**config.mk**
```make
export PLATFORM = asap7
export DESIGN_NAME = chan_stream_unpacker
export DESIGN_NICKNAME = d
export VERILOG_FILES = /design/src/rtl/chan_stream_pkg.sv /design/src/rtl/chan_stream_unpacker_fifo.sv /design/src/rtl/chan_stream_unpacker.sv
export SDC_FILE = /design/constraint.sdc
export NUM_CORES = 1
export LEC_CHECK = 0
export BUFFER_PORTS_ARGS = -buffer_cell BUFx3_ASAP7_75t_R
export CAP_MARGIN = 20
export CORE_MARGIN = 1.5
export CORE_UTILIZATION = 34
export CORNER = TC
export CTS_BUF_LIST = BUFx4_ASAP7_75t_R BUFx8_ASAP7_75t_R
export DETAILED_ROUTE_END_ITERATION = 8
export PLACE_DENSITY_LB_ADDON = 0.12
export SYNTH_ARGS = -nofsm -noshare
export SYNTH_HDL_FRONTEND = slang
export SYNTH_SLANG_ARGS = --single-unit
```
**constraint.sdc**
```tcl
# times in ps, capacitances in fF
create_clock -name clk -period 327 [get_ports clk]
set_input_delay 0 -clock clk [delete_from_list [all_inputs] [get_ports clk]]
set_output_delay 0 -clock clk [all_outputs]
set_load 0.5 [all_outputs]
```
**src/rtl/chan_stream_pkg.sv**
```systemverilog
// chan_stream_pkg: shared widths and types for the channel stream unpacker
package chan_stream_pkg;
   localparam int CHAN_W         = 64;
   localparam int LANE_W_DEFAULT = 16;
   localparam int CNT_W_DEFAULT  = 32;
   // wide enough for any lane split of a 64-bit channel word, down to 1-bit lanes
   typedef logic [5:0]               lane_idx_t;
   typedef logic [CNT_W_DEFAULT-1:0] cnt_t;
endpackage

```
**src/rtl/chan_stream_unpacker_fifo.sv**
```systemverilog
// chan_fifo2: 2-deep FIFO whose ready output is registered as "not full"
module chan_fifo2 #(
   parameter int W = 64
) (
   input  logic         clk,
   input  logic         reset_n,
   input  logic         i_wr,
   input  logic [W-1:0] i_data,
   input  logic         i_rd,
   output logic         o_ready,
   output logic [W-1:0] o_head,
   output logic [1:0]   o_count
);
   logic [W-1:0] r_mem [2];
   logic         r_wp;
   logic         r_rp;
   logic [1:0]   r_cnt;
   logic         r_ready;
   logic [1:0]   w_cnt_nxt;

   assign w_cnt_nxt = r_cnt + {1'b0, i_wr} - {1'b0, i_rd};
   assign o_ready   = r_ready;
   assign o_head    = r_mem[r_rp];
   assign o_count   = r_cnt;

   // storage, pointers, occupancy and the look-ahead ready flag
   always_ff @(posedge clk or negedge reset_n) begin
      if (!reset_n) begin
         r_mem[0] <= '0;
         r_mem[1] <= '0;
         r_wp     <= 1'b0;
         r_rp     <= 1'b0;
         r_cnt    <= 2'd0;
         r_ready  <= 1'b0;
      end else begin
         if (i_wr) begin
            r_mem[r_wp] <= i_data;
            r_wp        <= ~r_wp;
         end
         if (i_rd) r_rp <= ~r_rp;
         r_cnt   <= w_cnt_nxt;
         r_ready <= (w_cnt_nxt != 2'd2);
      end
   end
endmodule

```
**src/rtl/chan_stream_unpacker.sv**
```systemverilog
// chan_stream_unpacker: buffers channel words and emits them as narrow lanes, LSB lane first
module chan_stream_unpacker
   import chan_stream_pkg::*;
#(
   parameter int IN_W   = CHAN_W,
   parameter int LANE_W = LANE_W_DEFAULT,
   parameter int CNT_W  = CNT_W_DEFAULT
) (
   input  logic              clk,
   input  logic              reset_n,
   input  logic [IN_W-1:0]   snk_data,
   input  logic              snk_valid,
   output logic              snk_ready,
   output logic [LANE_W-1:0] src_data,
   output logic              src_valid,
   input  logic              src_ready,
   output logic              src_sop,
   output logic              src_eop,
   input  logic              clr_counts,
   output logic [CNT_W-1:0]  words_in,
   output logic [CNT_W-1:0]  lanes_out,
   output logic              busy
);
   localparam int        NLANES = IN_W / LANE_W;
   localparam lane_idx_t LAST   = lane_idx_t'(NLANES - 1);

   logic [IN_W-1:0]   w_head;
   logic [1:0]        w_count;
   logic              w_wr;
   logic              w_load;
   logic              w_fill;
   logic              w_pop;
   lane_idx_t         r_lane;
   logic [LANE_W-1:0] r_src_data;
   logic              r_src_valid;
   logic              r_src_sop;
   logic              r_src_eop;
   logic [CNT_W-1:0]  r_words_in;
   logic [CNT_W-1:0]  r_lanes_out;

   assign w_wr   = snk_valid && snk_ready;
   assign w_load = !r_src_valid || src_ready;
   assign w_fill = w_load && (w_count != 2'd0);
   assign w_pop  = w_fill && (r_lane == LAST);

   chan_fifo2 #(.W(IN_W)) u_fifo (
      .clk     (clk),
      .reset_n (reset_n),
      .i_wr    (w_wr),
      .i_data  (snk_data),
      .i_rd    (w_pop),
      .o_ready (snk_ready),
      .o_head  (w_head),
      .o_count (w_count)
   );

   // output register: take the next lane of the head word whenever the slot is free or being accepted
   always_ff @(posedge clk or negedge reset_n) begin
      if (!reset_n) begin
         r_lane      <= '0;
         r_src_data  <= '0;
         r_src_valid <= 1'b0;
         r_src_sop   <= 1'b0;
         r_src_eop   <= 1'b0;
      end else if (w_load) begin
         r_src_valid <= w_fill;
         if (w_fill) begin
            r_src_data <= w_head[r_lane*LANE_W +: LANE_W];
            r_src_sop  <= (r_lane == '0);
            r_src_eop  <= (r_lane == LAST);
            r_lane     <= (r_lane == LAST) ? '0 : r_lane + 1'b1;
         end
      end
   end

   // status counters; a clear beats a same-cycle increment
   always_ff @(posedge clk or negedge reset_n) begin
      if (!reset_n) begin
         r_words_in  <= '0;
         r_lanes_out <= '0;
      end else begin
         r_words_in  <= clr_counts ? '0 : r_words_in + CNT_W'(w_wr);
         r_lanes_out <= clr_counts ? '0 : r_lanes_out + CNT_W'(r_src_valid && src_ready);
      end
   end

   assign src_data  = r_src_data;
   assign src_valid = r_src_valid;
   assign src_sop   = r_src_sop;
   assign src_eop   = r_src_eop;
   assign words_in  = r_words_in;
   assign lanes_out = r_lanes_out;
   assign busy      = (w_count != 2'd0) || r_src_valid;
endmodule

```
==> results by group, run 1 <==
Floorplan
  – Die ar.: between 600 and 700 um2
  – I/O pin cnt: between 150 and 200
  – DIE HEIGHT: 25.2 um
  – Die width: between 20 and 30 um
  – Core area: 485 um2
  – # rows: 81
  – Starting Density: 34.6%

Placed design
  – RePlAce Congestion: roughly 0.54
  – Pre-CTS WS: 10.9 ps
  – Port Buffer Count: 153
  – Post-DP HPWL: 2.77 mm

Drt
  – DR pass1 iterations: 3
  – Total routed wirelength: 4.31 mm
  – Via/cell ratio: 6.40
  – Wire per inst: 2.04 um
  – Routed Antenna Nets: 0
  – Iteration-0 DRC Markers: between 200 and 300
  – Residual DRC: 0
  – Routed via count: 13,500

Timing
  – Slew Limit Fails: 0
  – Final WS setup: about 7.9 ps
  – Fin crit share: 97.6%
  – Rel. slew slack: 50.2%
  – Unrepaired setup endpoints after global routing: false
  – Fin. Hold Viols: 0
  – Fin crit period: 319 ps
  – Worst-Margin Slew: 159 ps
  – Achievable frequency: 3.13 GHz
  – Worst hold slack: roughly 4.8 ps
  – Skew final: 7.05 ps
  – Final setup fails: 0
  – Setup TNS: 0 ps

Setup path
  – Max stage delay on crit path: 82 ps
  – Setup Crit Path Kind: reg2reg
  – Cell Chain, Critical Path: OR2x2, OR5x1, BUFx3, OR4x1, XNOR2x2, AND2x2
  – Worst path slowest cell: OR5x1
  – FF-to-FF Start: lanes_out[2]
  – Worst Setup Start Kind: flop
  – Crit. End Element: flop
  – CP max FO: 13
  – Arrival time at the worst endpoint: 387 ps
  – WP data required: 395 ps
  – CP bufs+invs: 1
  – Largest delay contributor family on the critical path: simple AND/OR/NAND/NOR gates
  – CP Launch Point: lanes_out[2]

Final layout
  – Area Overhead vs Synth: 38.0%
  – Nets: 1,994
  – Utilization of the core after routing: 47.7%
  – N_diodes: 0
  – Share of cells above drive strength 1: approximately 43%

CTS
  – CTS H-Tree Depth: 1
  – Clock Sinks: 222
  – Worst-skew pair later-pin latency: 87 ps
  – CTS root buf: BUFx8
  – Worst-case clock buffer depth: 3
  – Total CTS buffers: 29
  – TritonCTS clock tree: done
  – Clock slew at reported path FFs: 14 ps

Pwr
  – Leak: ~180 nW
  – Logic gate share of total power: 44.4%
  – Cell-internal power: ~2.4 mW
  – Total power: 3.62 mW
  – VDD IR max: 5.21 mV
  – Sequential group share of total power: 34.5%
  – Clock Power Share: 21.2%
  – Net Switching: 1.23 mW
  – Cell Pwr Density: 15,600 nW/um2
  – Sw frac: 33.9%

Worst hold path
  – Min-delay worst type: in2reg
  – Hold_sp: src_ready

Run
  – Max-cap violation count: 0

Synth
  – Gate Count Post-Synth: between 1,000 and 1,500
  – #FFs+latches synth: 222
  – Syn Area/Cell: between 0.1 and 0.15 um2
  – Yosys top cell area share: between 50% and 60%
  – Yosys cell types: 25
  – Mapped Area: 168 um2
  – Top cells by area, synth: DFFASRHQNx1 50%, AO21x1 6.0%, NAND2x1 4.7%, OA211x2 4.4%, XNOR2x2 4.4%
  – Yosys warning count: 1
  – Post-synth top area cell: DFFASRHQNx1
  – Sequential area share after synthesis: between 50% and 60%

GRT
  – GRT overflow: 0
  – First-pass GRT wire length: 6.65 mm
  – Largest net degree at the start of global routing: 130
  – Global-route usage over all layers: roughly 8%
  – Vias in the first global route: 12,400

Run status
  – Status: completed
## worst reg2reg max path: stages, from the launching register on
cell,delay (ps)
DFFASRHQNx1,60
OR2x2,27
OR5x1,82
BUFx3,44
OR4x1,40
XNOR2x2,29
AND2x2,19
## per-layer routing
layer	routed length, um	vias up	global-route usage, %	share of wire (%)
M1	-	5197	-	-
M2	1750	7609	18.6	41
M3	2120	593	16.6	49
M4	309	111	1.97	7.2
M5	129	0	1.59	3.0
M6	0	0	0	0
M7	0	-	0	0
## power groups by stage
stage / Clock, mW / Sequential, mW / Combinational, mW
floorplan: 0 / 1.24 / 1.15
global placement: 0 / 1.26 / 1.40
detailed placement: 0 / 1.26 / 1.40
CTS: 0.781 / 1.25 / 1.60
global route: 0.811 / 1.26 / 1.69
finish: 0.766 / 1.25 / 1.61
## registers in the layout (all words and copies together) (netlist names), 2 cells and up
signal	count
lanes_out	32
u_fifo.r_mem	128
u_fifo.o_count	2
r_lane	6
src_data	16
words_in	32
## per-stage QoR
step,instances,cell area [um2]
after floorplan,1395,178
after global placement,1696,197
after detailed placement,1696,197
after CTS,2101,231
after global routing,2110,232
final,2110,232
## cell usage in the layout, fill, tap and decap left out, types with 20 or more instances in the layout
| cell | netlist | final |
|---|---|---|
| AND2x2 | 73 | 73 |
| AND3x1 | 28 | 28 |
| AO21x1 | 116 | 116 |
| BUFx2 | 68 | 358 |
| BUFx3 | 4 | 196 |
| BUFx8 | 0 | 39 |
| DFFASRHQNx1 | 222 | 222 |
| INVx1 | 157 | 156 |
| NAND2x1 | 91 | 90 |
| NOR2x1 | 84 | 84 |
| OA211x2 | 64 | 64 |
| OAI21x1 | 20 | 20 |
| OR3x1 | 73 | 73 |
| OR4x1 | 48 | 48 |
| OR5x1 | 21 | 21 |
| TIEHIx1 | 1 | 222 |
| XNOR2x2 | 46 | 46 |
## final timing paths
check	end	slack (ps)	depth (start not counted)
hold / removal	src_valid	5	6
max in group asynchronous	u_fifo.r_mem[33]	242	6
min in group asynchronous	u_fifo.r_mem[92]	16	6
setup reg to reg	lanes_out[7]	8	6
hold reg to reg	r_lane[2]	67	1
setup / recovery	lanes_out[7]	8	6
## logic make-up (layout without fill, tap and decap cells)
family | count (synthesis) | count (layout) | share of synthesized area, %
AO/OA/AOI/OAI | 236 | 236 | 14.2
XOR/XNOR | 48 | 48 | 4.59
buffers and inverters | 229 | 782 | 7.25
flip-flops | 222 | 222 | 50.1
other | 1 | 222 | 0.0261
AND/OR/NAND/NOR | 438 | 438 | 23.8
## synth_stat cells
cell type / n
DFFASRHQNx1: 222
INVx1: 157
AO21x1: 116
NAND2x1: 91
NOR2x1: 84
AND2x2: 73
OR3x1: 73
BUFx2: 68
OA211x2: 64
OR4x1: 48
XNOR2x2: 46
AND3x1: 28
OR5x1: 21
OAI21x1: 20
OA21x2: 19
AO32x1: 16
OR2x2: 13
BUFx3: 4
AND4x1: 3
NOR3x1: 2
XOR2x2: 2
AND5x1: 1
AOI21x1: 1
NAND3x1: 1
TIEHIx1: 1
## area by class of cell
type,instances,area (um2)
Clock buffer,51,7.98
Tap cell,162,4.72
Clock inverter,3,0.248
Multi-Input combinational cell,722,71.5
Fill cell,2543,254
Sequential cell,222,84.2
Timing Repair Buffer,571,46.4
Tie cell,222,9.71
Inverter,157,6.88
## timing repair
item / 4_1_cts / 5_1_grt
endpoints found under the hold margin: 268 / 8
hold buffers: 351 / 8
endpoints found under the setup margin: 0 / 6
setup buffers: 0 / 1
No activity file was read; power rests on OpenSTA's default activity.
==> run 2, diff against run 1 <==
--- a/config.mk
+++ b/config.mk
@@ -15,4 +15,6 @@
 export PLACE_DENSITY_LB_ADDON = 0.12
 export SYNTH_ARGS = -nofsm -noshare
 export SYNTH_HDL_FRONTEND = slang
+export SYNTH_HIERARCHICAL = 1
+export SYNTH_MINIMUM_KEEP_SIZE = 0
 export SYNTH_SLANG_ARGS = --single-unit
==> results by group, run 2 <==
Run status
  – Status: completed

Synth
  – #FFs+latches synth: around 220
  – Ys flop type: DFFASRHQNx1
  – Async SR Flop Fraction: 100%
  – Syn Area/Cell: 0.138 um2
  – Mapped Area: 175 um2
  – Post-synth top area cell: DFFASRHQNx1
  – Yosys cell types: 33
  – Most frequent cell after synthesis: DFFASRHQNx1
  – Sequential area share after synthesis: between 40% and 50%
  – Top cells by count, synth: 222 x DFFASRHQNx1, 192 x INVx1, 118 x AO21x1, 92 x NAND2x1, 90 x AND3x1
  – Top cells by area, synth: DFFASRHQNx1 48%, AO21x1 5.9%, INVx1 4.8%, NAND2x1 4.6%, AND3x1 4.5%
  – Gate Count Post-Synth: 1,265
  – Yosys warning count: 33
  – Yosys top cell area share: 48.1%

Floorplan
  – I/O pin cnt: roughly 150
  – Core area: 507 um2
  – Die ar.: 660 um2
  – Starting Density: 34.5%
  – Die width: 25.7 um
  – # rows: 83
  – DIE HEIGHT: 25.7 um

CTS
  – Worst-skew pair later-pin latency: between 80 and 90 ps
  – Postcts setup bufs: 0
  – Total CTS buffers: 30
  – Clock slew at reported path FFs: 15 ps
  – Clock Sinks: 222
  – CTS root buf: BUFx8
  – CTS H-Tree Depth: 1
  – TritonCTS clock tree: done
  – Worst-case clock buffer depth: 3

Timing
  – Skew final: 6.05 ps
  – Fin crit period: between 300 and 400 ps
  – Achievable frequency: 3.21 GHz
  – Slew Limit Fails: 0
  – Setup TNS: 0 ps
  – Final setup fails: 0
  – Worst-Margin Slew: 181 ps
  – Rel. slew slack: 43.5%
  – Fin. Hold Viols: 0
  – Fin crit share: 95.4%
  – Unrepaired setup endpoints after global routing: false
  – Final WS setup: 15.2 ps

Setup path
  – Arrival time at the worst endpoint: 380 ps
  – FF-to-FF Start: words_in[8]
  – Setup Crit Path Kind: reg2reg
  – CP bufs+invs: 0
  – RR Endpoint: words_in[19]
  – Crit. End Element: flop
  – Critical path depth in cells: 5
  – WP data required: 395 ps
  – Worst path slowest cell: OR5x1
  – R2r setup slk: roughly 15 ps
  – Cell Chain, Critical Path: OR2x2, OR5x1, OR4x2, OR3x1, AOI21x1
  – Worst Setup Start Kind: flop
  – Largest delay contributor family on the critical path: simple AND/OR/NAND/NOR gates
  – FF-to-FF path depth: 5
  – Max stage delay on crit path: 73 ps
  – CP max FO: 9

Drt
  – Routed via count: 14,100
  – Via/cell ratio: 6.42
  – Routed wl M3: ~2.3 mm
  – Total routed wirelength: 4.58 mm
  – M4 wire length: about 290 um
  – Wire per inst: 2.09 um
  – Routed Antenna Nets: 0
  – WL M2: 1.90 mm
  – Iteration-0 DRC Markers: 222
  – DR pass1 iterations: 4
  – Residual DRC: 0

Worst hold path
  – Hold Crit Depth: 6
  – WHS Endpoint: u_fifo/r_mem[54]
  – Hold_sp: snk_data[54]
  – Min-delay worst type: in2reg

GRT
  – GRT overflow: 0
  – First-pass GRT wire length: 7.16 mm
  – Global-route usage over all layers: 8.22%
  – Largest net degree at the start of global routing: 82
  – Vias in the first global route: 13,200

Final layout
  – Area Overhead vs Synth: 35.2%
  – Max reg flops: about 130
  – Leading cell type in the layout, fill and taps excluded: BUFx2
  – Share of cells above drive strength 1: between 40% and 50%
  – N_diodes: 0
  – Largest Register: u_fifo/r_mem
  – Nets: 2,072
  – Utilization of the core after routing: between 40 and 50%
  – Most frequent cells in the layout: 347 x BUFx2, 222 x DFFASRHQNx1, 222 x TIEHIx1

Placed design
  – Post-DP HPWL: approximately 3.0 mm
  – Pre-CTS WS: 12.3 ps
  – RePlAce Congestion: about 0.53
  – Port Buffer Count: 153

Pwr
  – VDD IR max: 6.42 mV
  – Cell Pwr Density: ~17,000 nW/um2
  – Leak: 181 nW

Run
  – Max-cap violation count: 0
## run 2: changes by cell type after synthesis, sizes merged, moves of 19 or more
cell / previous run / this run
OA211: 64 / 17
INV: 157 / 193
OR2: 13 / 34
OR3: 73 / 46
OA21: 19 / 67
NOR2: 84 / 65
AND3: 28 / 90
AO21: 116 / 148
## run 2: area by class of cell
type                       count  area, um2
clock buffer                  52       8.00
clock inverter                 3      0.496
fill                        2772        270
inverter                     193       8.49
multi-input combinational    766       74.9
sequential                   222       84.2
tap                          166       4.84
tie                          222       9.71
timing repair buffer         568       46.1
## run 2: tightest hold or removal path: cells and delay by family
| family | cells | cell delay, ps |
|---|---|---|
| AOI/OAI and AO/OA | 1 | 23 |
| buffers and inverters | 5 | 85 |
## run 2: per-stage QoR
stage                     area, um2  cells  power [mW]  hold slack [ps]
after global placement          203   1789        2.99             14.0
after detailed placement        203   1789        3.00             13.0
final                           237   2192        3.97             6.61
after CTS                       237   2192        3.99             1.74
after floorplan                 185   1485        2.69            -21.2
after global routing            237   2192        4.13             1.46
## run 2: kinds of logic after synthesis
family | Yosys count | synth area share [%]
flip-flops | 222 | 48.1
buffers and inverters | 275 | 9.10
AND/OR/NAND/NOR | 452 | 23.4
AO/OA/AOI/OAI | 271 | 15.4
other | 2 | 0.0500
XOR/XNOR | 43 | 3.96
## run 2: repair_timing
action                                 4_1_cts  5_1_grt
setup endpoints to repair                    0        1
endpoints found under the hold margin      368        0
hold buffers                               348        0
## run 2: metal layers
layer / GRT usage [%] / vias to the layer above / part of all wire, %
M5: 1.54 / 0 / 2.7
M1: - / 5410 / -
M4: 1.82 / 125 / 6.3
M2: 19.5 / 7987 / 41
M7: 0 / - / 0
M3: 17.1 / 552 / 50
M6: 0 / 0 / 0
## run 2: worst max path at each step
stage	from	to	slack [ps]
floorplan	words_in[5]	words_in[19]	18
CTS	lanes_out[2]	lanes_out[7]	11
detailed placement	words_in[8]	words_in[19]	12
finish	words_in[8]	words_in[19]	15
global route	words_in[8]	words_in[19]	7
global placement	lanes_out[2]	lanes_out[7]	14
## run 2: where the power goes
| part | internal (mW) | switching, mW |
|---|---|---|
| Clock | 0.465 | 0.311 |
| Sequential | 1.08 | 0.150 |
| Combinational | 1.05 | 0.910 |
| Total | 2.60 | 1.37 |
==> run 3, diff against run 2 <==
--- a/config.mk
+++ b/config.mk
@@ -5,7 +5,8 @@
 export SDC_FILE = /design/constraint.sdc
 export NUM_CORES = 1
 export LEC_CHECK = 0
-export BUFFER_PORTS_ARGS = -buffer_cell BUFx3_ASAP7_75t_R
+export ABC_AREA = 1
+export BUFFER_PORTS_ARGS = -buffer_cell BUFx2_ASAP7_75t_R
 export CAP_MARGIN = 20
 export CORE_MARGIN = 1.5
 export CORE_UTILIZATION = 34
==> results by group, run 3 <==
Run status
  – Status: completed

Pwr
  – Sw frac: 35.4%
  – Cell-internal power: ~2.4 mW
  – Logic gate share of total power: 44.1%
  – Cell Pwr Density: about 15,000 nW/um2
  – Sequential group share of total power: 35.4%
  – Leak: approximately 170 nW
  – Net Switching: approximately 1.3 mW
  – Clock Power Share: approximately 20%
  – VDD IR max: 4.70 mV

Setup path
  – Worst path most repeated cell: INVx1
  – Worst Setup Start Kind: flop
  – Worst path slowest cell: DFFASRHQNx1
  – Arrival time at the worst endpoint: about 400 ps
  – Cell Chain, Critical Path: INVx1, NAND2x1, INVx1, BUFx3, AND2x2, BUFx6f, NOR2x1, AO21x1
  – Setup Crit Path Kind: reg2reg
  – WP data required: 406 ps
  – CP max FO: 56
  – Crit. End Element: flop
  – Max stage delay on crit path: 57 ps
  – FF-to-FF path depth: 8

Placed design
  – RePlAce Congestion: between 0.5 and 0.6
  – Port Buffer Count: 153
  – Dpl cell area: approximately 210 um2
  – Post-DP HPWL: about 3.2 mm
  – Placed cell count: 1,876

Timing
  – Rel. slew slack: 42.8%
  – Fin. Hold Viols: 0
  – Final setup fails: 0
  – Achievable frequency: 3.10 GHz
  – Setup TNS: 0 ps
  – Unrepaired setup endpoints after global routing: false
  – Fin crit period: 322 ps
  – Fin crit share: 98.6%
  – Worst-Margin Slew: 183 ps
  – Skew final: 7.59 ps
  – Slew Limit Fails: 0

GRT
  – Global-route usage over all layers: 7.84%
  – First-pass GRT wire length: between 7 and 8 mm
  – GRT overflow: 0
  – Largest net degree at the start of global routing: 76
  – Vias in the first global route: 13,500

CTS
  – Worst-skew pair later-pin latency: 89 ps
  – Total CTS buffers: 30
  – TritonCTS clock tree: done
  – CTS H-Tree Depth: 1
  – Clock slew at reported path FFs: 15 ps
  – Postcts setup bufs: 0
  – Worst-case clock buffer depth: 3
  – Clock Sinks: 222
  – CTS root buf: BUFx8

Run
  – Max-cap violation count: 0

Floorplan
  – Starting Density: 34.5%
  – Die ar.: a little over 700 um2
  – # rows: 86
  – I/O pin cnt: roughly 150
  – Core area: 545 um2
  – DIE HEIGHT: 26.5 um
  – Die width: 26.5 um

Synth
  – Gate Count Post-Synth: 1,373
  – Complex-gate fraction of the synthesized area: 18.8%
  – Async SR Flop Fraction: 100%
  – Main combinational cell family by area after synthesis: simple AND/OR/NAND/NOR gates
  – Post-synth top area cell: DFFASRHQNx1
  – Post-synthesis xor/xnor area fraction: approximately 1.5%
  – Sequential area share after synthesis: 44.7%
  – Simple-Gate Fraction of Synth Area: 26.5%
  – Yosys top cell area share: 44.7%
  – Yosys cell types: 33
  – Yosys warning count: 33
  – Top cells by area, synth: DFFASRHQNx1 45%, NOR2x1 13%, OA21x2 7.7%, NAND2x1 7.2%, AO21x1 6.5%
  – Most frequent cell after synthesis: NOR2x1
  – Ys flop type: DFFASRHQNx1
  – Top cells by count, synth: 275 x NOR2x1, 222 x DFFASRHQNx1, 181 x INVx1, 154 x NAND2x1, 142 x OA21x2
  – Syn Area/Cell: 0.137 um2
  – Mapped Area: 188 um2
  – #FFs+latches synth: roughly 220
  – Post-synthesis adder-cell area fraction: 0%

Final layout
  – Most frequent cells in the layout: 488 x BUFx2, 275 x NOR2x1, 222 x DFFASRHQNx1, 222 x TIEHIx1, 181 x INVx1
  – N_diodes: 0
  – # fillers: just under 3,000
  – Area Overhead vs Synth: 29.0%
  – Final Instance Area: roughly 240 um2
  – Nets: 2,142
  – Max reg flops: approximately 130
  – Fin cells: 2,266
  – Largest Register: u_fifo/r_mem
  – Leading cell type in the layout, fill and taps excluded: BUFx2
  – Share of cells above drive strength 1: 36.8%

Worst hold path
  – Min-delay worst type: in2reg
  – Hold Crit Depth: 6

Drt
  – Wire per inst: 2.04 um
  – Residual DRC: 0
  – Total routed wirelength: about 4.6 mm
  – Iteration-0 DRC Markers: around 210
  – DR pass1 iterations: 3
  – Routed via count: 14,100
  – Via/cell ratio: 6.23
  – Routed Antenna Nets: 0
run 3: path summary, 6_finish.rpt:
path,startpoint,endpoint,slack [ps]
setup reg to reg,u_fifo/o_ready,u_fifo/r_mem[115],5
min in group asynchronous,reset_n,r_lane[1],13
hold reg to reg,src_data[15],src_data[15],58
setup / recovery,u_fifo/o_ready,u_fifo/r_mem[115],5
max in group asynchronous,reset_n,u_fifo/r_mem[118],207
hold / removal,snk_data[6],u_fifo/r_mem[70],6
run 3: area by class of cell:
type / instances / area, um2 / share of cell area [%]
clock buffers: 49 / 7.84 / 3.23
flip-flops and latches: 222 / 84.2 / 34.7
tie cells: 222 / 9.71 / 4.00
inverters: 186 / 8.31 / 3.42
repair buffers: 517 / 39.1 / 16.1
well taps: 172 / 5.02 / 2.07
multi-input cells: 894 / 88.1 / 36.3
clock inverters: 4 / 0.525 / 0.216
run 3: kinds of logic (layout without fill, tap and decap cells):
family | after synthesis | count (layout)
AOI/OAI and AO/OA | 350 | 350
DFF | 222 | 222
xor gates and xnor gates | 18 | 18
other | 2 | 222
and+or+nand+nor | 526 | 526
buffers and inverters | 255 | 756
run 3: metrics by stage:
stage                     worst slack [ps]  hold WS [ps]  utilization (%)  power [mW]
final                                 4.73          6.06             44.5        3.75
after global placement                24.4          12.7             38.5        2.90
after CTS                             16.5         0.116             44.5        3.77
after global routing                 0.706         0.165             44.5        3.91
after detailed placement              22.5          12.2             38.5        2.91
after floorplan                       13.4         -21.2                -        2.72
run 3: timing repair:
action                                  CTS  global route
endpoints found under the hold margin   371             3
endpoints found under the setup margin    0             0
hold buffers                            334             3
run 3: metal layers:
metal | vias up | track usage, % | wire length, um
M7 | - | 0 | 0
M6 | 0 | 0 | 0
M5 | 0 | 1.71 | 163
M4 | 123 | 1.93 | 305
M3 | 543 | 16.3 | 2270
M2 | 7951 | 18.1 | 1890
M1 | 5496 | - | -
run 3: power by group through the flow:
stage / Clock (mW) / Sequential [mW] / Combinational, mW
3_5_place_dp: 0 / 1.34 / 1.57
3_3_place_gp: 0 / 1.34 / 1.56
5_1_grt: 0.813 / 1.34 / 1.75
2_1_floorplan: 0 / 1.31 / 1.41
6_report: 0.767 / 1.33 / 1.65
4_1_cts: 0.782 / 1.33 / 1.66
run 3: worst max-delay path, delay by kind of cell (launching register included):
| family | cells | cell delay, ps |
|---|---|---|
| buffers and inverters | 4 | 125 |
| and+or+nand+nor | 3 | 75 |
| DFF | 1 | 57 |
| AOI/OAI and AO/OA | 1 | 26 |
